**config.mk**
```make
export PLATFORM = ihp-sg13g2
export DESIGN_NAME = adder_tpg_stream
export DESIGN_NICKNAME = d
export VERILOG_FILES = /design/src/rtl/adder_tpg_stream.sv
export SDC_FILE = /design/constraint.sdc
export NUM_CORES = 1
export LEC_CHECK = 0
export BUFFER_PORTS_ARGS = -buffer_cell sg13g2_buf_2
export CAP_MARGIN = 10
export CORE_MARGIN = 25
export CORE_UTILIZATION = 40
export DETAILED_ROUTE_END_ITERATION = 16
export PLACE_DENSITY = 0.65
export SLEW_MARGIN = 30
export SYNTH_ARGS = -nofsm -noshare
export SYNTH_HDL_FRONTEND = slang
export SYNTH_SLANG_ARGS = --single-unit
```
**constraint.sdc**
```tcl
create_clock -name clk -period 5.3 [get_ports clk]
set_input_delay 0.53 -clock clk [delete_from_list [all_inputs] [get_ports clk]]
set_output_delay 0.53 -clock clk [all_outputs]
set_load 0.01 [all_outputs]
```
**src/rtl/adder_tpg_stream.sv**
```systemverilog
// adder_tpg_stream: bounded operand-pair generator for an adder under test.
// Emits PATTERNS (a, b) pairs over a valid/ready stream. The mode is latched
// on start. The LFSR, the step accumulators and the wrap counter advance
// only when a pattern is transferred.
module adder_tpg_stream #(
  parameter int               WIDTH    = 16,
  parameter int               PATTERNS = 128,
  parameter logic [WIDTH-1:0] SEED     = 16'h0001,
  parameter logic [WIDTH-1:0] TAPS     = 16'hE010,
  parameter int               A_STEP   = 511,
  parameter int               B_STEP   = 509,
  localparam int              IDXW     = $clog2(PATTERNS + 1)
) (
  input  logic             clk,
  input  logic             rst,
  input  logic             start,
  input  logic [1:0]       mode,
  output logic [WIDTH-1:0] a,
  output logic [WIDTH-1:0] b,
  output logic             valid,
  input  logic             ready,
  output logic [IDXW-1:0]  pat_idx,
  output logic             busy,
  output logic             done
);

  localparam int WRW = $clog2(WIDTH);

  localparam logic [1:0] ST_IDLE = 2'd0;
  localparam logic [1:0] ST_RUN  = 2'd1;
  localparam logic [1:0] ST_DONE = 2'd2;

  localparam logic [WIDTH-1:0] ZERO_W    = {WIDTH{1'b0}};
  localparam logic [WIDTH-1:0] ONE_W     = {{(WIDTH-1){1'b0}}, 1'b1};
  localparam logic [WIDTH-1:0] ALL_ONES  = {WIDTH{1'b1}};
  localparam logic [WIDTH-1:0] A_STEP_W  = WIDTH'(A_STEP);
  localparam logic [WIDTH-1:0] B_STEP_W  = WIDTH'(B_STEP);
  localparam logic [IDXW-1:0]  IDX_ZERO  = {IDXW{1'b0}};
  localparam logic [IDXW-1:0]  IDX_ONE   = IDXW'(1);
  localparam logic [IDXW-1:0]  LAST_IDX  = IDXW'(PATTERNS - 1);
  localparam logic [WRW-1:0]   WR_ZERO   = {WRW{1'b0}};
  localparam logic [WRW-1:0]   WR_ONE    = WRW'(1);
  localparam logic [WRW-1:0]   LAST_WRAP = WRW'(WIDTH - 1);

  // Even parity of a word; used as the LFSR feedback bit.
  function automatic logic parity(input logic [WIDTH-1:0] v);
    return ^v;
  endfunction

  // One Fibonacci LFSR step: shift left, feedback into bit 0.
  function automatic logic [WIDTH-1:0] lfsr_next(input logic [WIDTH-1:0] l);
    return {l[WIDTH-2:0], parity(l & TAPS)};
  endfunction

  // Build {a, b} for one pattern from the running index-derived state.
  function automatic logic [2*WIDTH-1:0] pattern(
    input logic [1:0]       m,
    input logic [WIDTH-1:0] l,
    input logic [WIDTH-1:0] acc_a,
    input logic [WIDTH-1:0] acc_b,
    input logic [WIDTH-1:0] cnt,
    input logic [WRW-1:0]   wrap
  );
    logic [WIDTH-1:0] pa;
    logic [WIDTH-1:0] pb;
    logic [WIDTH-1:0] onehot;
    onehot = ONE_W << wrap;
    case (m)
      2'd0: begin
        pa = (ALL_ONES - acc_a) ^ l;
        pb = (ONE_W + acc_b) ^ l;
      end
      2'd1: begin
        pa = onehot;
        pb = ~onehot;
      end
      2'd2: begin
        pa = cnt;
        pb = ~cnt;
      end
      2'd3: begin
        pa = ALL_ONES;
        pb = onehot;
      end
      default: begin
        pa = ZERO_W;
        pb = ZERO_W;
      end
    endcase
    return {pa, pb};
  endfunction

  logic [1:0]       state_r, state_s;
  logic [1:0]       mode_r, mode_s;
  logic [WIDTH-1:0] lfsr_r, lfsr_s;
  logic [WIDTH-1:0] acc_a_r, acc_a_s;
  logic [WIDTH-1:0] acc_b_r, acc_b_s;
  logic [WIDTH-1:0] cnt_r, cnt_s;
  logic [WRW-1:0]   wrap_r, wrap_s;
  logic [IDXW-1:0]  idx_r, idx_s;
  logic [WIDTH-1:0] a_r, a_s;
  logic [WIDTH-1:0] b_r, b_s;
  logic             valid_r, valid_s;
  logic             busy_r, busy_s;
  logic             done_r, done_s;
  logic             xfer_s;

  logic [WIDTH-1:0] lfsr_adv_s;
  logic [WIDTH-1:0] acc_a_adv_s;
  logic [WIDTH-1:0] acc_b_adv_s;
  logic [WIDTH-1:0] cnt_adv_s;
  logic [WRW-1:0]   wrap_adv_s;

  assign xfer_s      = valid_r & ready;
  assign lfsr_adv_s  = lfsr_next(lfsr_r);
  assign acc_a_adv_s = acc_a_r + A_STEP_W;
  assign acc_b_adv_s = acc_b_r + B_STEP_W;
  assign cnt_adv_s   = cnt_r + ONE_W;
  assign wrap_adv_s  = (wrap_r == LAST_WRAP) ? WR_ZERO : (wrap_r + WR_ONE);

  // Next-state logic: accept start in IDLE/DONE, advance on transfer in RUN.
  always_comb begin
    state_s = state_r;
    mode_s  = mode_r;
    lfsr_s  = lfsr_r;
    acc_a_s = acc_a_r;
    acc_b_s = acc_b_r;
    cnt_s   = cnt_r;
    wrap_s  = wrap_r;
    idx_s   = idx_r;
    a_s     = a_r;
    b_s     = b_r;
    valid_s = valid_r;
    busy_s  = busy_r;
    done_s  = done_r;
    case (state_r)
      ST_IDLE, ST_DONE: begin
        if (start) begin
          state_s      = ST_RUN;
          mode_s       = mode;
          lfsr_s       = SEED;
          acc_a_s      = ZERO_W;
          acc_b_s      = ZERO_W;
          cnt_s        = ZERO_W;
          wrap_s       = WR_ZERO;
          idx_s        = IDX_ZERO;
          {a_s, b_s}   = pattern(mode, SEED, ZERO_W, ZERO_W, ZERO_W, WR_ZERO);
          valid_s      = 1'b1;
          busy_s       = 1'b1;
          done_s       = 1'b0;
        end else begin
          state_s = state_r;
        end
      end
      ST_RUN: begin
        if (xfer_s) begin
          if (idx_r == LAST_IDX) begin
            state_s = ST_DONE;
            valid_s = 1'b0;
            busy_s  = 1'b0;
            done_s  = 1'b1;
          end else begin
            lfsr_s     = lfsr_adv_s;
            acc_a_s    = acc_a_adv_s;
            acc_b_s    = acc_b_adv_s;
            cnt_s      = cnt_adv_s;
            wrap_s     = wrap_adv_s;
            idx_s      = idx_r + IDX_ONE;
            {a_s, b_s} = pattern(mode_r, lfsr_adv_s, acc_a_adv_s, acc_b_adv_s,
                                 cnt_adv_s, wrap_adv_s);
          end
        end else begin
          state_s = ST_RUN;
        end
      end
      default: begin
        state_s = ST_IDLE;
        valid_s = 1'b0;
        busy_s  = 1'b0;
        done_s  = 1'b0;
      end
    endcase
  end

  // State and output registers with asynchronous reset.
  always_ff @(posedge clk or posedge rst) begin
    if (rst) begin
      state_r <= ST_IDLE;
      mode_r  <= 2'd0;
      lfsr_r  <= SEED;
      acc_a_r <= ZERO_W;
      acc_b_r <= ZERO_W;
      cnt_r   <= ZERO_W;
      wrap_r  <= WR_ZERO;
      idx_r   <= IDX_ZERO;
      a_r     <= ZERO_W;
      b_r     <= ZERO_W;
      valid_r <= 1'b0;
      busy_r  <= 1'b0;
      done_r  <= 1'b0;
    end else begin
      state_r <= state_s;
      mode_r  <= mode_s;
      lfsr_r  <= lfsr_s;
      acc_a_r <= acc_a_s;
      acc_b_r <= acc_b_s;
      cnt_r   <= cnt_s;
      wrap_r  <= wrap_s;
      idx_r   <= idx_s;
      a_r     <= a_s;
      b_r     <= b_s;
      valid_r <= valid_s;
      busy_r  <= busy_s;
      done_r  <= done_s;
    end
  end

  assign a       = a_r;
  assign b       = b_r;
  assign valid   = valid_r;
  assign pat_idx = idx_r;
  assign busy    = busy_r;
  assign done    = done_r;

endmodule

```
**ihp-sg13g2_excerpts/config.mk**
```make
# Excerpt of ihp-sg13g2/config.mk
# The design's config.mk overrides what is set with ?=.
export DONT_USE_CELLS += \
sg13g2_lgcp_1 \
sg13g2_sighold \
sg13g2_slgcp_1 \
sg13g2_dfrbp_2
export MIN_ROUTING_LAYER    ?= Metal2
export MAX_ROUTING_LAYER    ?= Metal5
```
**ihp-sg13g2_excerpts/tech.lef**
```lef
# Excerpt of ihp-sg13g2/lef/sg13g2_tech.lef
LAYER Metal2
  TYPE ROUTING ;
  DIRECTION VERTICAL ;
  PITCH 0.48 ;
  WIDTH 0.20 ;
END Metal2
LAYER Metal3
  TYPE ROUTING ;
  DIRECTION HORIZONTAL ;
  PITCH 0.42 ;
  WIDTH 0.20 ;
END Metal3
LAYER Metal4
  TYPE ROUTING ;
  DIRECTION VERTICAL ;
  PITCH 0.48 ;
  WIDTH 0.20 ;
END Metal4
LAYER Metal5
  TYPE ROUTING ;
  DIRECTION HORIZONTAL ;
  PITCH 0.42 ;
  WIDTH 0.20 ;
END Metal5
# Excerpt of ihp-sg13g2/lef/sg13g2_stdcell.lef
SITE CoreSite
  CLASS CORE ;
  SIZE 0.48 BY 3.78 ;
END CoreSite
```
**ihp-sg13g2_excerpts/setRC.tcl**
```tcl
# Excerpt of ihp-sg13g2/setRC.tcl
# kohm/um and pF/um, for estimates until the routed wires are extracted.
set_layer_rc -layer Metal2 -resistance 2.53519E-03 -capacitance 1.69121E-04
set_layer_rc -layer Metal3 -resistance 1.54329E-03 -capacitance 1.82832E-04
set_layer_rc -layer Metal4 -resistance 6.31424E-04 -capacitance 1.66454E-04
set_layer_rc -layer Metal5 -resistance 6.84051E-04 -capacitance 8.57431E-05
set_wire_rc -signal -resistance 2.07259E-03 -capacitance 1.73072E-04
set_wire_rc -clock -resistance 2.48603E-03 -capacitance 1.44812E-04
```
**ihp-sg13g2_excerpts/cells.lib**
```liberty
/* An excerpt, not the whole library; the values are those that the flow read. Cells: for some kinds
   of gate, the type with the most instances after synthesis (run 1). Some cells of the worst setup
   path after synthesis (run 1) are included. Delay tables are given for some arcs of that path, cut
   to the rows and columns near its slews and loads. Further tables are examples, with their first
   few index points only. Everything else is left out. */
/* ihp-sg13g2/lib/sg13g2_stdcell_typ_1p20V_25C.lib */
library (sg13g2_stdcell_typ_1p20V_25C) {
  delay_model : table_lookup;
  capacitive_load_unit (1,pf);
  leakage_power_unit : "1pW";
  time_unit : "1ns";
  voltage_unit : "1V";
  input_threshold_pct_fall : 50;
  input_threshold_pct_rise : 50;
  nom_temperature : 25;
  nom_voltage : 1.2;
  output_threshold_pct_fall : 50;
  output_threshold_pct_rise : 50;
  slew_lower_threshold_pct_fall : 20;
  slew_lower_threshold_pct_rise : 20;
  slew_upper_threshold_pct_fall : 80;
  slew_upper_threshold_pct_rise : 80;
  operating_conditions (sg13g2_stdcell_typ_1p20V_25C) {
    process : 1;
    temperature : 25;
    voltage : 1.2;
  }
  lu_table_template (TIMING_DELAY_7x7ds1) {
    variable_1 : input_net_transition;
    variable_2 : total_output_net_capacitance;
  }
  power_lut_template (passive_POWER_7x1ds1) {
    variable_1 : input_transition_time;
  }
  cell (sg13g2_buf_1) {
    area : 7.2576;
    pin (X) {
      direction : "output";
      function : "A";
      max_capacitance : 0.3;
      timing () {
        related_pin : "A";
        timing_sense : positive_unate;
        timing_type : combinational;
        cell_rise (TIMING_DELAY_7x7ds1) {
          index_1 ("0.0186, 0.0966");
          index_2 ("0.0234, 0.039, 0.0648");
          values ( \
            "0.115315, 0.158891, 0.230819", \
            "0.149228, 0.192875, 0.26469" \
          );
        }
      }
    }
    pin (A) {
      direction : "input";
      capacitance : 0.00226339;
      rise_capacitance : 0.00229273;
      fall_capacitance : 0.00223405;
    }
  }
  cell (sg13g2_buf_4) {
    area : 14.5152;
    pin (X) {
      direction : "output";
      function : "A";
      max_capacitance : 1.2;
      timing () {
        related_pin : "A";
        timing_sense : positive_unate;
        timing_type : combinational;
        cell_rise (TIMING_DELAY_7x7ds1) {
          index_1 ("0.0186, 0.0966");
          index_2 ("0.001, 0.0936");
          values ( \
            "0.0708627, 0.146472", \
            "0.112562, 0.189354" \
          );
        }
      }
    }
    pin (A) {
      direction : "input";
      capacitance : 0.00370215;
      rise_capacitance : 0.0038592;
      fall_capacitance : 0.00354511;
    }
  }
  cell (sg13g2_dfrbpq_1) {
    area : 48.9888;
    cell_leakage_power : 510.516;
    pin (Q) {
      direction : "output";
      function : "IQ";
      max_capacitance : 0.3;
    }
    pin (CLK) {
      direction : "input";
      capacitance : 0.00276968;
      rise_capacitance : 0.00296935;
      fall_capacitance : 0.00253673;
      internal_power () {
        rise_power (passive_POWER_7x1ds1) {
          index_1 ("0.0186, 0.0966, 0.174");
          values ( \
            "0.0110468, 0.0106605, 0.0106869" \
          );
        }
      }
    }
    pin (D) {
      direction : "input";
      capacitance : 0.00141962;
      rise_capacitance : 0.00140953;
      fall_capacitance : 0.00142972;
    }
    pin (RESET_B) {
      direction : "input";
      capacitance : 0.00508666;
      rise_capacitance : 0.00509659;
      fall_capacitance : 0.00507838;
    }
    ff (IQ,IQN) {
      clear : "RESET_B'";
      clocked_on : "CLK";
      next_state : "D";
    }
  }
  cell (sg13g2_nand2_1) {
    area : 7.2576;
    cell_leakage_power : 81.2456;
    pin (Y) {
      direction : "output";
      function : "!(A*B)";
      max_capacitance : 0.3;
      timing () {
        related_pin : "B";
        timing_sense : negative_unate;
        timing_type : combinational;
        cell_fall (TIMING_DELAY_7x7ds1) {
          index_1 ("0.0186, 0.0966");
          index_2 ("0.001, 0.0234, 0.039");
          values ( \
            "0.0350609, 0.128175, 0.191859", \
            "0.0596944, 0.16506, 0.229528" \
          );
        }
      }
    }
    pin (A) {
      direction : "input";
      capacitance : 0.00288593;
      rise_capacitance : 0.00292764;
      fall_capacitance : 0.00284422;
    }
    pin (B) {
      direction : "input";
      capacitance : 0.00297812;
      rise_capacitance : 0.00309603;
      fall_capacitance : 0.0028602;
    }
  }
  cell (sg13g2_nand2b_1) {
    area : 9.072;
    pin (Y) {
      direction : "output";
      function : "!(!A_N*B)";
      max_capacitance : 0.3;
      timing () {
        related_pin : "A_N";
        timing_sense : positive_unate;
        timing_type : combinational;
        cell_fall (TIMING_DELAY_7x7ds1) {
          index_1 ("0.0186, 0.0966, 0.174");
          index_2 ("0.001, 0.0234");
          values ( \
            "0.0626503, 0.158686", \
            "0.0948581, 0.191487", \
            "0.11484, 0.211766" \
          );
        }
      }
    }
    pin (A_N) {
      direction : "input";
      capacitance : 0.00224218;
      rise_capacitance : 0.0022721;
      fall_capacitance : 0.00221226;
    }
    pin (B) {
      direction : "input";
      capacitance : 0.00302537;
      rise_capacitance : 0.00314371;
      fall_capacitance : 0.00290704;
    }
  }
  cell (sg13g2_nand3_1) {
    area : 9.072;
    pin (Y) {
      direction : "output";
      function : "!(A*B*C)";
      max_capacitance : 0.3;
      timing () {
        related_pin : "C";
        timing_sense : negative_unate;
        timing_type : combinational;
        cell_fall (TIMING_DELAY_7x7ds1) {
          index_1 ("0.0966, 0.174");
          index_2 ("0.001, 0.0234");
          values ( \
            "0.0828929, 0.223763", \
            "0.099889, 0.250183" \
          );
        }
      }
    }
    pin (A) {
      direction : "input";
      capacitance : 0.00287977;
      rise_capacitance : 0.00291574;
      fall_capacitance : 0.0028438;
    }
    pin (B) {
      direction : "input";
      capacitance : 0.00300949;
      rise_capacitance : 0.00311491;
      fall_capacitance : 0.00290407;
    }
    pin (C) {
      direction : "input";
      capacitance : 0.00297917;
      rise_capacitance : 0.00310025;
      fall_capacitance : 0.00285809;
    }
  }
  cell (sg13g2_o21ai_1) {
    area : 9.072;
    cell_leakage_power : 126.64;
    pin (Y) {
      direction : "output";
      function : "!((A1+A2)*B1)";
      max_capacitance : 0.3;
      timing () {
        related_pin : "A2";
        timing_sense : negative_unate;
        timing_type : combinational;
        cell_rise (TIMING_DELAY_7x7ds1) {
          index_1 ("0.0186, 0.0966");
          index_2 ("0.001, 0.0234");
          values ( \
            "0.0584838, 0.216364", \
            "0.0878974, 0.251992" \
          );
        }
      }
    }
    pin (A1) {
      direction : "input";
      capacitance : 0.00337155;
      rise_capacitance : 0.00346418;
      fall_capacitance : 0.00327892;
    }
    pin (A2) {
      direction : "input";
      capacitance : 0.0033406;
      rise_capacitance : 0.00352754;
      fall_capacitance : 0.00315366;
    }
    pin (B1) {
      direction : "input";
      capacitance : 0.00320963;
      rise_capacitance : 0.00329962;
      fall_capacitance : 0.00311964;
    }
  }
}
```
== Word-level counts from Yosys, hierarchy flattened ==
Cells that the tools add are included.
Cells by class
  add/sub/neg operators: 7
  equality and inequality tests: 15
  shift operators: 1
  multiplexer cells: 47
  bitwise gates (word level): 5
  reductions and logical operators: 10
Operators with widths (count)
  16-bit two-way mux: 16
  16-bit one-hot mux with 4 select lines: 4
  16-bit one-hot mux with 2 select lines: 6
  16-bit by 9-bit adder with 16-bit output, second input constant: 2
  16-bit NOT: 2
  16-bit bitwise XOR: 2
  8-bit two-way mux: 3
  1-bit by 16-bit adder with 16-bit output, first input constant: 1
  16-bit by 1-bit adder with 16-bit output, second input constant: 1
  4-bit two-way mux: 4
  8-bit one-hot mux with 2 select lines: 1
  16-bit XOR reduction: 1
  1-bit by 4-bit << shifter with 16-bit output, first input constant: 1
  16-bit subtractor, first input constant: 1
  2-bit == test, second input constant: 5
  8-bit by 1-bit adder with 8-bit output, second input constant: 1
  8-bit by 7-bit == test with 1-bit output, second input constant: 1
  2-bit != test, second input constant: 4
  4-bit one-hot mux with 2 select lines: 1
  2-bit by 1-bit == test with 1-bit output, second input constant: 3
  2-bit logical NOT: 3
  1-bit two-way mux: 6
  2-bit two-way mux: 3
  4-bit by 1-bit adder with 4-bit output, second input constant: 1
  other kinds (10): 12
Storage, ports and cells
  register bits after elaboration: 114
  input port bits: 6

== Depth between registers and ports, before layout ==
Gate-level depths: netlist (run 1).
  word-level depth: 8
  mapped depth: 11

== Least setup slack after synthesis (run 1) ==
No wires, ideal clock.
  path type: in2reg
  start point: input port ready
  end point: register lfsr_r[15]
  arrival time: 1274 ps
  setup slack: 3899 ps
  stages: 7
  buffers on the path: 2
  cells stage by stage: nand2_1 > nand2b_1 > o21ai_1 > buf_4 > buf_1 > nand3_1 > o21ai_1
Between the ends
  cells in the longest elaborated chain, start to end: 3
RTL lines
  start, declared: RTL line 21  | input logic ready,
  1-bit AND: RTL line 114  | assign xfer_s = valid_r & ready;
  2-bit != test (no source line)
  4-bit AND reduction (no source line)
  end signal, assigned: RTL line 204  | lfsr_r <= lfsr_s;
  end, declared: RTL line 95  | logic [WIDTH-1:0] lfsr_r, lfsr_s;
Every way passes these cells.
A chain may end at the register's enable or synchronous reset.

== Worst setup path after layout (run 1) ==
  start point: register idx_r[0] (netlist: pat_idx[0])
  end point: register b_r[13] (netlist: b[13])
Between the ends
  cells in the longest elaborated chain, start to end: 3
RTL lines
  start, declared: RTL line 100  | logic [IDXW-1:0] idx_r, idx_s;
  start signal, assigned: RTL line 209  | idx_r <= idx_s;
  8-bit by 7-bit == test with 1-bit output: RTL line 157  | if (idx_r == LAST_IDX) begin
  2-bit != test (no source line)
  4-bit AND reduction (no source line)
  end signal, assigned: RTL line 211  | b_r <= b_s;
  end, declared: RTL line 102  | logic [WIDTH-1:0] b_r, b_s;
Every way passes these cells.

== Use of the excerpt's cells after synthesis (run 1) ==
Instances and area
  o21ai_1: count 143, area 1297.3 µm²
  dfrbpq_1: count 114, area 5584.7 µm²
  nand2_1: count 86, area 624.2 µm²
  buf_1: count 55, area 399.2 µm²
  nand3_1: count 34, area 308.4 µm²
  nand2b_1: count 12, area 108.9 µm²
  buf_4: count 9, area 130.6 µm²
  types not in the excerpt (26): count 424, area 4640.3 µm²
  all cells: count 877, area 13093.6 µm²

== Slew, load and delay along the worst setup path after synthesis (run 1) ==
No wires, ideal clock.
Start of the path
  path type: in2reg
  arrival at the input port: 0.5300 ns
Arc by arc
  nand2_1: pins B->Y, transitions rise->fall, input transition 0.0000 ns, load 0.0116 pF, cell delay 0.0718 ns
  nand2b_1: pins A_N->Y, transitions fall->fall, input transition 0.0854 ns, load 0.0123 pF, cell delay 0.1390 ns
  o21ai_1: pins A2->Y, transitions fall->rise, input transition 0.0864 ns, load 0.0039 pF, cell delay 0.1049 ns
  buf_4: pins A->X, transitions rise->rise, input transition 0.0838 ns, load 0.0235 pF, cell delay 0.1244 ns
  buf_1: pins A->X, transitions rise->rise, input transition 0.0428 ns, load 0.0336 pF, cell delay 0.1543 ns
  nand3_1: pins C->Y, transitions rise->fall, input transition 0.1448 ns, load 0.0031 pF, cell delay 0.1074 ns
  o21ai_1: pins B1->Y, transitions fall->rise, input transition 0.0645 ns, load 0.0014 pF, cell delay 0.0418 ns
At the end point
  arrival time: 1.2735 ns
  data required time: 5.1721 ns
  setup slack: 3.8986 ns

==> results of run 1 <==
-- routing by layer --
layer,routed length (µm),share of wire [%],track usage (%),vias to the layer above
Metal2,14200,50,17.3,3083
Metal5,0,0,0,-
Metal4,1290,4.6,0.161,0
Metal1,-,-,-,3267
Metal3,12800,45,11.2,204
-- synth_stat cells (14+ instances only) --
cell type        number  area [µm²]
sg13g2_a21o_1        20         254
sg13g2_a21oi_1       32         290
sg13g2_a221oi_1      24         348
sg13g2_a22oi_1       24         260
sg13g2_and2_1        14         127
sg13g2_buf_1         55         399
sg13g2_buf_2         26         236
sg13g2_dfrbpq_1     114        5580
sg13g2_inv_1         44         240
sg13g2_nand2_1       86         624
sg13g2_nand3_1       34         308
sg13g2_nor2_1        52         377
sg13g2_nor3_1        21         191
sg13g2_o21ai_1      143        1300
sg13g2_xnor2_1       62         900
sg13g2_xor2_1        28         406
-- through the flow --
| stage | setup slack, ns | utilization [%] | hold WS [ns] | total power [W] |
|---|---|---|---|---|
| after global routing | 2.82 | 46.2 | 0.297 | 0.00466 |
| after global placement | 3.02 | 41.3 | 0.274 | 0.00316 |
| after floorplan | 2.61 | - | 0.282 | 0.00277 |
| after CTS | 3.01 | 46.2 | 0.284 | 0.00443 |
| final | 3.00 | 46.2 | 0.279 | 0.00443 |
| after detailed placement | 2.99 | 41.3 | 0.277 | 0.00317 |
-- worst max-delay path, stage by stage, from the launching register on --
cell and delay [ns]:
sg13g2_dfrbpq_1 0.25, sg13g2_nand4_1 0.32, sg13g2_or3_1 0.26, sg13g2_a21oi_1 0.22
sg13g2_buf_1 0.27, sg13g2_buf_1 0.24, sg13g2_buf_1 0.15, sg13g2_buf_1 0.21
sg13g2_nand2_1 0.09, sg13g2_o21ai_1 0.05, sg13g2_or3_1 0.10
-- sequential cells by signal, summed over array words and instances (netlist names) --
register  cells
a            16
acc_a_r      16
acc_b_r      16
b            16
cnt_r        16
lfsr_r       16
pat_idx       8
wrap_r        4
mode_r        2
state_r       2
busy          1
done          1
-- kinds of logic after synthesis --
logic type | count (synthesis)
AND/OR/NAND/NOR | 287
AO/OA/AOI/OAI | 243
buffers and inverters | 138
flip-flops | 114
XOR/XNOR | 90
multiplexers | 5
-- cell type report --
| type | count | share of cell area (%) |
|---|---|---|
| clock buffer | 49 | 10.1 |
| clock inverter | 14 | 0.514 |
| inverter | 44 | 1.62 |
| multi-input combinational | 625 | 43.1 |
| sequential | 114 | 37.7 |
| timing repair buffer | 130 | 6.95 |
-- power by group through the flow --
stage,combinational [W],clock [W],sequential (W)
finish,0.00135,0.00125,0.00182
global route,0.00149,0.00131,0.00186
CTS,0.00135,0.00126,0.00182
detailed placement,0.00134,0,0.00183
global placement,0.00133,0,0.00183
floorplan,0.00102,0,0.00175
-- how the worst min path moves through the flow --
stage	from	end	slack, ns	depth (start not counted)
floorplan	acc_a_r[8]	acc_a_r[8]	0.28	1
global placement	a[6]	a[6]	0.27	2
detailed placement	a[13]	a[13]	0.28	2
CTS	a[13]	a[13]	0.28	2
global route	b[5]	b[5]	0.30	2
finish	a[13]	a[13]	0.28	2
==> results.txt, run 1 <==
----------------------------------------------------
[Clock tree]
  Post-CTS Repair Setup Buffers ... 0
  Register clock-pin slew on the reported worst setup and hold paths ... 0.02 ns
  Number of gates given a new drive strength after cts ... 0
  Latest clock arrival within the worst-skew pair ... 0.37 ns
  H-tree depth ... 5
  Clk buf depth ... 3
  Clk sink count ... 114
  TritonCTS clock tree ... built
  Number of clock buffers inserted by TritonCTS ... 49
  Root cell of the clock tree ... sg13g2_buf_8
  Hold buffer count at cts ... 0

[Run status]
  Outcome ... complete, but fails checks
  Violated checks ... fanout limit

[Final layout]
  Proportion of layout cells with a drive suffix above 1 ... 10.9%
  Leading cell type in the layout, fill and taps excluded ... sg13g2_o21ai_1
  Count of fill cells added during filler insertion ... 1927
  Non-filler instance count after layout ... 976
  Final-stage net count ... 970
  Commonest non-fill, non-tap cells in the layout ... 143 x sg13g2_o21ai_1, 114 x sg13g2_dfrbpq_1, 86 x sg13g2_nand2_1, 82 x sg13g2_buf_1, 62 x sg13g2_xnor2_1
  Area occupied by multi-input gates ... 6390 µm²
  Sequential cell area ... 5580 µm²
  Layout area overhead ... 13.2%
  Area of all placed cells without fillers ... 14800 µm²
  # diodes ... 0

[Synth]
  Synthesized cell area ... 13100 µm²
  Dominant combinational cell family by area after synthesis ... simple AND/OR/NAND/NOR gates
  Average size of a mapped cell ... 14.9 µm²
  Count of distinct cell types in the synthesized netlist ... 33
  Yosys warns ... 1
  Sequential area share after synthesis ... 42.7%
  Compound-cell area share of the yosys netlist ... 18.7%
  Gate count after technology mapping ... 877
  Post-synthesis share of cell area spent on xor and xnor gates ... 9.98%
  Number of flip-flops and latches in the synthesized netlist ... 114
  Most frequently used flop master after synthesis ... sg13g2_dfrbpq_1
  Portion of netlist area occupied by mux cells ... 0.693%
  Post-synth net total ... 883
  Simple-gate share of the synthesized area ... 19.4%

[Pwr]
  Logic gate share of total power ... 30.5%
  Power Density ... 299 nW/µm²
  Net switching share of the total power ... 31.0%
  Worst vdd ir ... 4.12 mV
  Flop pwr share ... 41.2%
  Internal Power ... 0.00305 W
  Leakage power ... 1160 nW
  Clock network power share ... 28.3%
  Switching component of the power ... 0.00137 W

[Timing]
  Final Hold Violating Endpoints ... 0
  Total Negative Setup Slacks ... 0 ns
  Clock skew after layout ... 0.00896 ns
  Pins over their fanout limit ... 1
  Final period util ... 43.3%
  Min cycle time layout ... 2.30 ns
  Setup repair after global routing missed its margin ... false
  Final number of setup-violating endpoints ... 0
  Maximum frequency from static timing analysis ... 0.435 GHz
  Slew at the pin closest to its max-slew limit ... 0.576 ns
  Max Transition Viols Final ... 0
  Worst slew slack as a fraction of its limit ... 77.0%

[Critical path]
  Path depth of the worst reg2reg path ... 10
  Required time of the worst setup path ... 5.55 ns
  Crit path launch ... pat_idx[0]
  Reg2reg end ... b[13]
  End point of the critical path ... b[13]
  Kind of critical path ... reg -> reg
  Source of the worst register-to-register timing path ... pat_idx[0]
  Highest fanout seen on the critical path ... 8
  Crit path arrival time ... 2.55 ns
  Type of element capturing the critical path ... register
  Crit start category ... register
  Register-to-register setup slack ... 3.00 ns

[GRT]
  First-pass GRT wire length ... 43800 µm
  Antenna violations before repair ... 0
  Pin count of the biggest net entering global routing ... 17
  GRT Overall Usage ... 7.02%
  Grt ovf ... 0
  Number of global-route vias before repair ... 6479

[Floorplanning]
  FP Rows ... 47
  Die Span Y ... 231 µm
  IO Pins ... 49
  Die area ... 53300 µm²
  Chip Width ... 231 µm
  Tap cells ... 0
  Starting utilization of the core area ... 40.8%
  Placeable Area ... 32100 µm²

[Placement]
  Gpl congestion ... 0.481
  Port Buffers ... 48
  Cell area after placement ... 13200 µm²
  Placed wire-length estimate ... 21600 µm
  Instance count after placement with tap cells included ... 913

[Routing]
  Number of detailed-route iterations in the first pass ... 4
  Initial DRC count ... 446
  Wirelength, routed ... 28300 µm
  Number of remaining DRC errors ... 0
  Total number of vias ... 6554
  Routed vias/inst ... 6.72
  Average routed wire per standard cell ... 29.0 µm
  Detail Route Antenna Nets ... 0

[Hold path]
  Worst min-delay path category ... reg -> reg

[Run]
  Maxcap violations ... 0

----------------------------------------------------
No activity file was read; power rests on OpenSTA's default activity.
==> run 2, diff against run 1 <==
- ABC_AREA: not set -> 1
- PLACE_DENSITY: 0.65 -> 0.68
- clock period: 5.3 -> 2 ns (I/O delays scaled with it)
==> results.txt, run 2 <==
----------------------------------------------------
[Timing]
  Slew at the pin closest to its max-slew limit ... 0.377 ns
  Final Hold Violating Endpoints ... 0
  Maximum frequency from static timing analysis ... 0.536 GHz
  Clock skew after layout ... 0.0158 ns
  Min cycle time layout ... 1.86 ns
  Total Negative Setup Slacks ... 0 ns
  Pins over their fanout limit ... 1
  Max Transition Viols Final ... 0
  Final period util ... 93.2%
  Worst slew slack as a fraction of its limit ... 85.0%
  Final number of setup-violating endpoints ... 0

[Routing]
  Number of remaining DRC errors ... 0
  Wirelength, routed ... 25800 µm
  Initial DRC count ... 396
  Total Metal4 wirelength after detailed routing ... 850 µm
  Number of detailed-route iterations in the first pass ... 7
  Routed vias/inst ... 6.04
  Metal3 wire length ... 11900 µm
  WL Metal2 ... 13000 µm
  Average routed wire per standard cell ... 25.3 µm
  Detail Route Antenna Nets ... 0
  Total number of vias ... 6165

[Pwr]
  Internal Power ... 0.00568 W
  Flop pwr share ... 46.4%
  Clock network power share ... 48.1%
  Worst vdd ir ... 47.5 mV
  Switching component of the power ... 0.00123 W
  Logic gate share of total power ... 5.5%
  Net switching share of the total power ... 17.8%
  Power Density ... 477 nW/µm²
  Leakage power ... 1010 nW

[Critical path]
  Highest fanout seen on the critical path ... 4
  Kind of critical path ... reg -> reg
  Type of element capturing the critical path ... register
  Register-to-register setup slack ... 0.14 ns
  Crit path arrival time ... 2.12 ns
  Required time of the worst setup path ... 2.26 ns
  Crit start category ... register

[Placement]
  Placed wire-length estimate ... 19700 µm
  Cell area after placement ... 12800 µm²
  Port Buffers ... 48
  Gpl congestion ... 0.500

[GRT]
  GRT Overall Usage ... 7.08%
  Pin count of the biggest net entering global routing ... 17
  Grt ovf ... 0
  Antenna violations before repair ... 0
  First-pass GRT wire length ... 40100 µm
  Number of global-route vias before repair ... 6167

[Run]
  Maxcap violations ... 0

[Synth]
  Synthesized cell area ... 12000 µm²
  Simple-gate share of the synthesized area ... 23.2%
  Yosys warns ... 1
  Dominant combinational cell family by area after synthesis ... simple AND/OR/NAND/NOR gates
  Post-synth net total ... 854
  Synth area leader ... sg13g2_dfrbpq_1
  Most frequently used flop master after synthesis ... sg13g2_dfrbpq_1
  Number of flip-flops and latches in the synthesized netlist ... 114
  Gate count after technology mapping ... 848
  Post-synthesis share of cell area spent on xor and xnor gates ... 7.62%
  Ranking of synthesized cells by area ... sg13g2_dfrbpq_1 47%, sg13g2_nand2_1 10%, sg13g2_o21ai_1 8.8%
  Count of distinct cell types in the synthesized netlist ... 29
  Portion of netlist area occupied by mux cells ... 0%
  Cell with the most instances after synthesis ... sg13g2_nand2_1
  Compound-cell area share of the yosys netlist ... 14.7%
  Average size of a mapped cell ... 14.1 µm²
  Most common library cells after synthesis ... 173 x sg13g2_nand2_1, 117 x sg13g2_o21ai_1, 114 x sg13g2_dfrbpq_1, 97 x sg13g2_inv_1, 58 x sg13g2_nor2_1
  Top-area cell type share of the netlist area ... 46.5%
  Sequential area share after synthesis ... 46.5%

[Clock tree]
  Clk sink count ... 114
  H-tree depth ... 5
  Latest clock arrival within the worst-skew pair ... 0.38 ns
  TritonCTS clock tree ... built
  Register clock-pin slew on the reported worst setup and hold paths ... 0.02 ns
  Number of clock buffers inserted by TritonCTS ... 49
  Clk buf depth ... 3
  Root cell of the clock tree ... sg13g2_buf_8

[Final layout]
  Final-stage net count ... 1015
  Area of all placed cells without fillers ... 14500 µm²
  Layout area overhead ... 20.8%
  # diodes ... 0
  Proportion of layout cells with a drive suffix above 1 ... 14.9%
  Leading cell type in the layout, fill and taps excluded ... sg13g2_nand2_1
  Core utilization of the finished layout ... 49.5%
  Commonest non-fill, non-tap cells in the layout ... 166 x sg13g2_nand2_1, 117 x sg13g2_o21ai_1, 112 x sg13g2_dfrbpq_1, 109 x sg13g2_inv_1, 89 x sg13g2_buf_1

[Floorplanning]
  Placeable Area ... 29300 µm²
  FP Rows ... 45
  Chip Width ... 223 µm
  Starting utilization of the core area ... 40.9%
  Die area ... 49800 µm²
  Tap cells ... 0
  IO Pins ... 49
  Die Span Y ... 223 µm

[Hold path]
  Worst min-delay path category ... in -> reg

[Run status]
  Outcome ... complete, but fails checks
  Violated checks ... fanout limit

----------------------------------------------------
run 2: path summary, 6_finish.rpt:
check / startpoint / to / cells after the start
worst max-delay path: acc_b_r[4] / b[12] / 16
worst max register to register: acc_b_r[4] / b[12] / 16
worst min-delay path: mode[0] / mode_r[0] / 3
max in group asynchronous: rst / a[7] / 5
min in group asynchronous: rst / lfsr_r[8] / 2
worst min register to register: b[12] / b[12] / 2
run 2: critical path, stage by stage, from the launching register on:
cell	delay, ns
sg13g2_dfrbpq_2	0.19
sg13g2_inv_1	0.06
sg13g2_nand4_1	0.18
sg13g2_nor3_2	0.17
sg13g2_nand3_1	0.13
sg13g2_buf_1	0.11
sg13g2_buf_1	0.09
sg13g2_nand3_1	0.05
sg13g2_nor2_1	0.05
sg13g2_nand2_1	0.05
sg13g2_nand2_1	0.08
sg13g2_xnor2_1	0.13
sg13g2_a21oi_1	0.11
sg13g2_o21ai_1	0.10
sg13g2_nand4_1	0.15
sg13g2_nand2_1	0.07
sg13g2_nand2_1	0.04
run 2: power groups by stage:
| stage | clock network [W] | logic (W) | registers, W |
|---|---|---|---|
| after detailed placement | 0 | 0.000374 | 0.00322 |
| after floorplan | 0 | 0.000250 | 0.00322 |
| final | 0.00333 | 0.000380 | 0.00321 |
| after global placement | 0 | 0.000372 | 0.00322 |
| after CTS | 0.00334 | 0.000379 | 0.00320 |
| after global routing | 0.00348 | 0.000425 | 0.00322 |
run 2: cell families after synthesis:
logic type | count (synthesis)
AND/OR/NAND/NOR | 342
AO/OA/AOI/OAI | 185
buffers and inverters | 144
flip-flops | 114
XOR/XNOR | 63
run 2: through the flow:
stage	setup slack, ns	hold slack [ns]	power, W	std cells
after floorplan	0.253	0.268	0.00347	848
after global placement	0.0559	0.278	0.00359	946
after detailed placement	0.0294	0.281	0.00360	946
after CTS	0.0254	0.0181	0.00693	1009
after global routing	-0.0268	0.0151	0.00712	1021
final	0.136	0.0369	0.00691	1021
run 2: repair_timing:
item,in CTS,in global routing
setup buffers,0,12
hold buffers,0,0
endpoints found under the setup margin,0,38
gates resized for setup,0,21
run 2: cell type report:
cell class / instances / area, µm²
clock inverters: 14 / 76.2
clock buffers: 49 / 1500
multi-input cells: 590 / 5500
fillers: 1737 / 14800
repair buffers: 150 / 1240
inverters: 104 / 582
flip-flops and latches: 114 / 5590
run 2: per-layer routing:
| metal | global-route usage (%) | part of all wire [%] |
|---|---|---|
| Metal3 | 11.9 | 46 |
| Metal4 | 0.0716 | 3.3 |
| Metal5 | 0 | 0.20 |
| Metal2 | 16.8 | 50 |
==> run 3, diff against run 2 <==
- CORE_ASPECT_RATIO: not set -> 0.5
- CORE_UTILIZATION: 40 -> 24
- PLACE_DENSITY: 0.68 -> 0.48
==> results.txt, run 3 (synthesized netlist as in run 2, its figures left out) <==
----------------------------------------------------
[Critical path]
  Type of element capturing the critical path ... register
  Highest fanout seen on the critical path ... 4
  Required time of the worst setup path ... 2.17 ns
  Crit start category ... register
  Kind of critical path ... reg -> reg
  Crit path arrival time ... 2.04 ns
  Path depth of the worst reg2reg path ... 17

[Pwr]
  Worst vdd ir ... 32.5 mV
  Internal Power ... 0.00686 W
  Power Density ... 545 nW/µm²
  Switching component of the power ... 0.00145 W
  Clock network power share ... 56.8%
  Leakage power ... 2200 nW
  Net switching share of the total power ... 17.5%
  Logic gate share of total power ... 4.6%
  Flop pwr share ... 38.6%

[Clock tree]
  Clk buf depth ... 3
  Clk sink count ... 114
  Number of clock buffers inserted by TritonCTS ... 49
  Hold buffer count at cts ... 0
  TritonCTS clock tree ... built
  Root cell of the clock tree ... sg13g2_buf_16
  Latest clock arrival within the worst-skew pair ... 0.30 ns
  H-tree depth ... 5
  Register clock-pin slew on the reported worst setup and hold paths ... 0.02 ns

[Final layout]
  # diodes ... 0
  Core utilization of the finished layout ... 31.2%
  Proportion of layout cells with a drive suffix above 1 ... 14.8%
  Leading cell type in the layout, fill and taps excluded ... sg13g2_nand2_1
  Layout area overhead ... 27.0%
  Count of fill cells added during filler insertion ... 3249
  Non-filler instance count after layout ... 1029
  Final-stage net count ... 1023
  Area of all placed cells without fillers ... 15200 µm²
  Commonest non-fill, non-tap cells in the layout ... 167 x sg13g2_nand2_1, 117 x sg13g2_o21ai_1, 114 x sg13g2_dfrbpq_1, 109 x sg13g2_inv_1, 95 x sg13g2_buf_1

[GRT]
  First-pass GRT wire length ... 44600 µm
  GRT Overall Usage ... 5.12%
  Antenna violations before repair ... 0
  Number of global-route vias before repair ... 6425
  Grt ovf ... 0
  Pin count of the biggest net entering global routing ... 17

[Floorplanning]
  Chip Width ... 366 µm
  Placeable Area ... 48900 µm²
  FP Rows ... 41
  Die Span Y ... 208 µm
  Starting utilization of the core area ... 24.5%
  IO Pins ... 49
  Die area ... 76200 µm²
  Tap cells ... 0

[Run]
  Maxcap violations ... 0

[Hold path]
  Worst min-delay path category ... in -> reg
  Hold Path Cell Cnt ... 3

[Routing]
  Initial DRC count ... 264
  Number of remaining DRC errors ... 0
  Detail Route Antenna Nets ... 0
  Routed vias/inst ... 6.03
  Total number of vias ... 6207
  Number of detailed-route iterations in the first pass ... 4
  Wirelength, routed ... 29600 µm
  Average routed wire per standard cell ... 28.8 µm

[Timing]
  Total Negative Setup Slacks ... 0 ns
  Pins over their fanout limit ... 1
  Slew at the pin closest to its max-slew limit ... 0.366 ns
  Least setup slack across all paths after layout ... 0.130 ns
  Maximum frequency from static timing analysis ... 0.535 GHz
  Max Transition Viols Final ... 0
  Clock skew after layout ... 0.0222 ns
  Final number of setup-violating endpoints ... 0
  Setup repair after global routing missed its margin ... true
  Final period util ... 93.5%
  Worst slew slack as a fraction of its limit ... 85.4%
  Min cycle time layout ... 1.87 ns
  Final Hold Violating Endpoints ... 0

[Placement]
  Gpl congestion ... 0.484
  Placed wire-length estimate ... 22600 µm
  Instance count after placement with tap cells included ... 958
  Post-Place Setup Slack ... -0.0620 ns
  Cell area after placement ... 12800 µm²
  Port Buffers ... 48

[Run status]
  Outcome ... complete, but fails checks
  Violated checks ... fanout limit

----------------------------------------------------
==> run 3: cell count changes in the layout (fill, tap and decap cells not counted), sizes merged <==
cell,previous run,this run
buf,199,207
==> run 3: worst max-delay path: stages, from the launching register on <==
cell and delay (ns):
sg13g2_dfrbpq_1 0.20, sg13g2_inv_1 0.07, sg13g2_nand4_1 0.17, sg13g2_buf_1 0.11
sg13g2_nor3_2 0.11, sg13g2_nand3_1 0.12, sg13g2_buf_4 0.10, sg13g2_xnor2_1 0.15
sg13g2_nor2_2 0.09, sg13g2_buf_1 0.10, sg13g2_nand4_1 0.10, sg13g2_nor2_1 0.08
sg13g2_nand2_1 0.08, sg13g2_nand3_1 0.06, sg13g2_nand3_1 0.09, sg13g2_nand2_2 0.05
sg13g2_nand2_2 0.04, sg13g2_nand2_2 0.03
==> run 3: cell type report <==
class	count	area, µm²	share of cell area, %
Clock buffer	49	2220	14.6
Inverter	104	582	3.82
Sequential cell	114	5580	36.7
Timing Repair Buffer	158	1270	8.31
Multi-Input combinational cell	590	5500	36.1
Clock inverter	14	76.2	0.500
==> run 3: final timing paths <==
check                        endpoint  slack [ns]        from
max                             b[15]        0.13  acc_b_r[4]
min reg2reg                pat_idx[7]        0.29  pat_idx[7]
min                         mode_r[1]         0.1     mode[1]
max reg2reg                     b[15]        0.13  acc_b_r[4]
max in group asynchronous  pat_idx[6]        1.14         rst
min in group asynchronous        a[1]        0.24         rst
==> run 3: power groups by stage <==
stage	clock (W)	sequential, W	combinational, W
2_1_floorplan	0	0.00322	0.000250
3_3_place_gp	0	0.00322	0.000382
3_5_place_dp	0	0.00322	0.000382
4_1_cts	0.00475	0.00321	0.000386
5_1_grt	0.00487	0.00322	0.000429
6_report	0.00472	0.00321	0.000384
==> run 3: what timing repair did <==
item	in CTS	in global routing
setup buffers	0	8
setup endpoints to repair	2	70
gates resized for setup	1	19
gates cloned	0	0
pin swaps	0	6
==> run 3: per-stage QoR <==
step	hold WS, ns	total power, W
2_1_floorplan	0.268	0.00347
3_3_place_gp	0.277	0.00360
3_5_place_dp	0.281	0.00361
4_1_cts	0.0886	0.00834
5_1_grt	0.0326	0.00852
6_report	0.0999	0.00831
==> run 3: per-layer routing <==
layer	wire length [µm]	GRT usage, %	share of wire, %	vias up
Metal1	-	-	-	3204
Metal4	1170	0.170	3.9	4
Metal2	15200	12.1	51	2856
Metal3	13300	8.58	45	143
Metal5	27	0	0.091	-
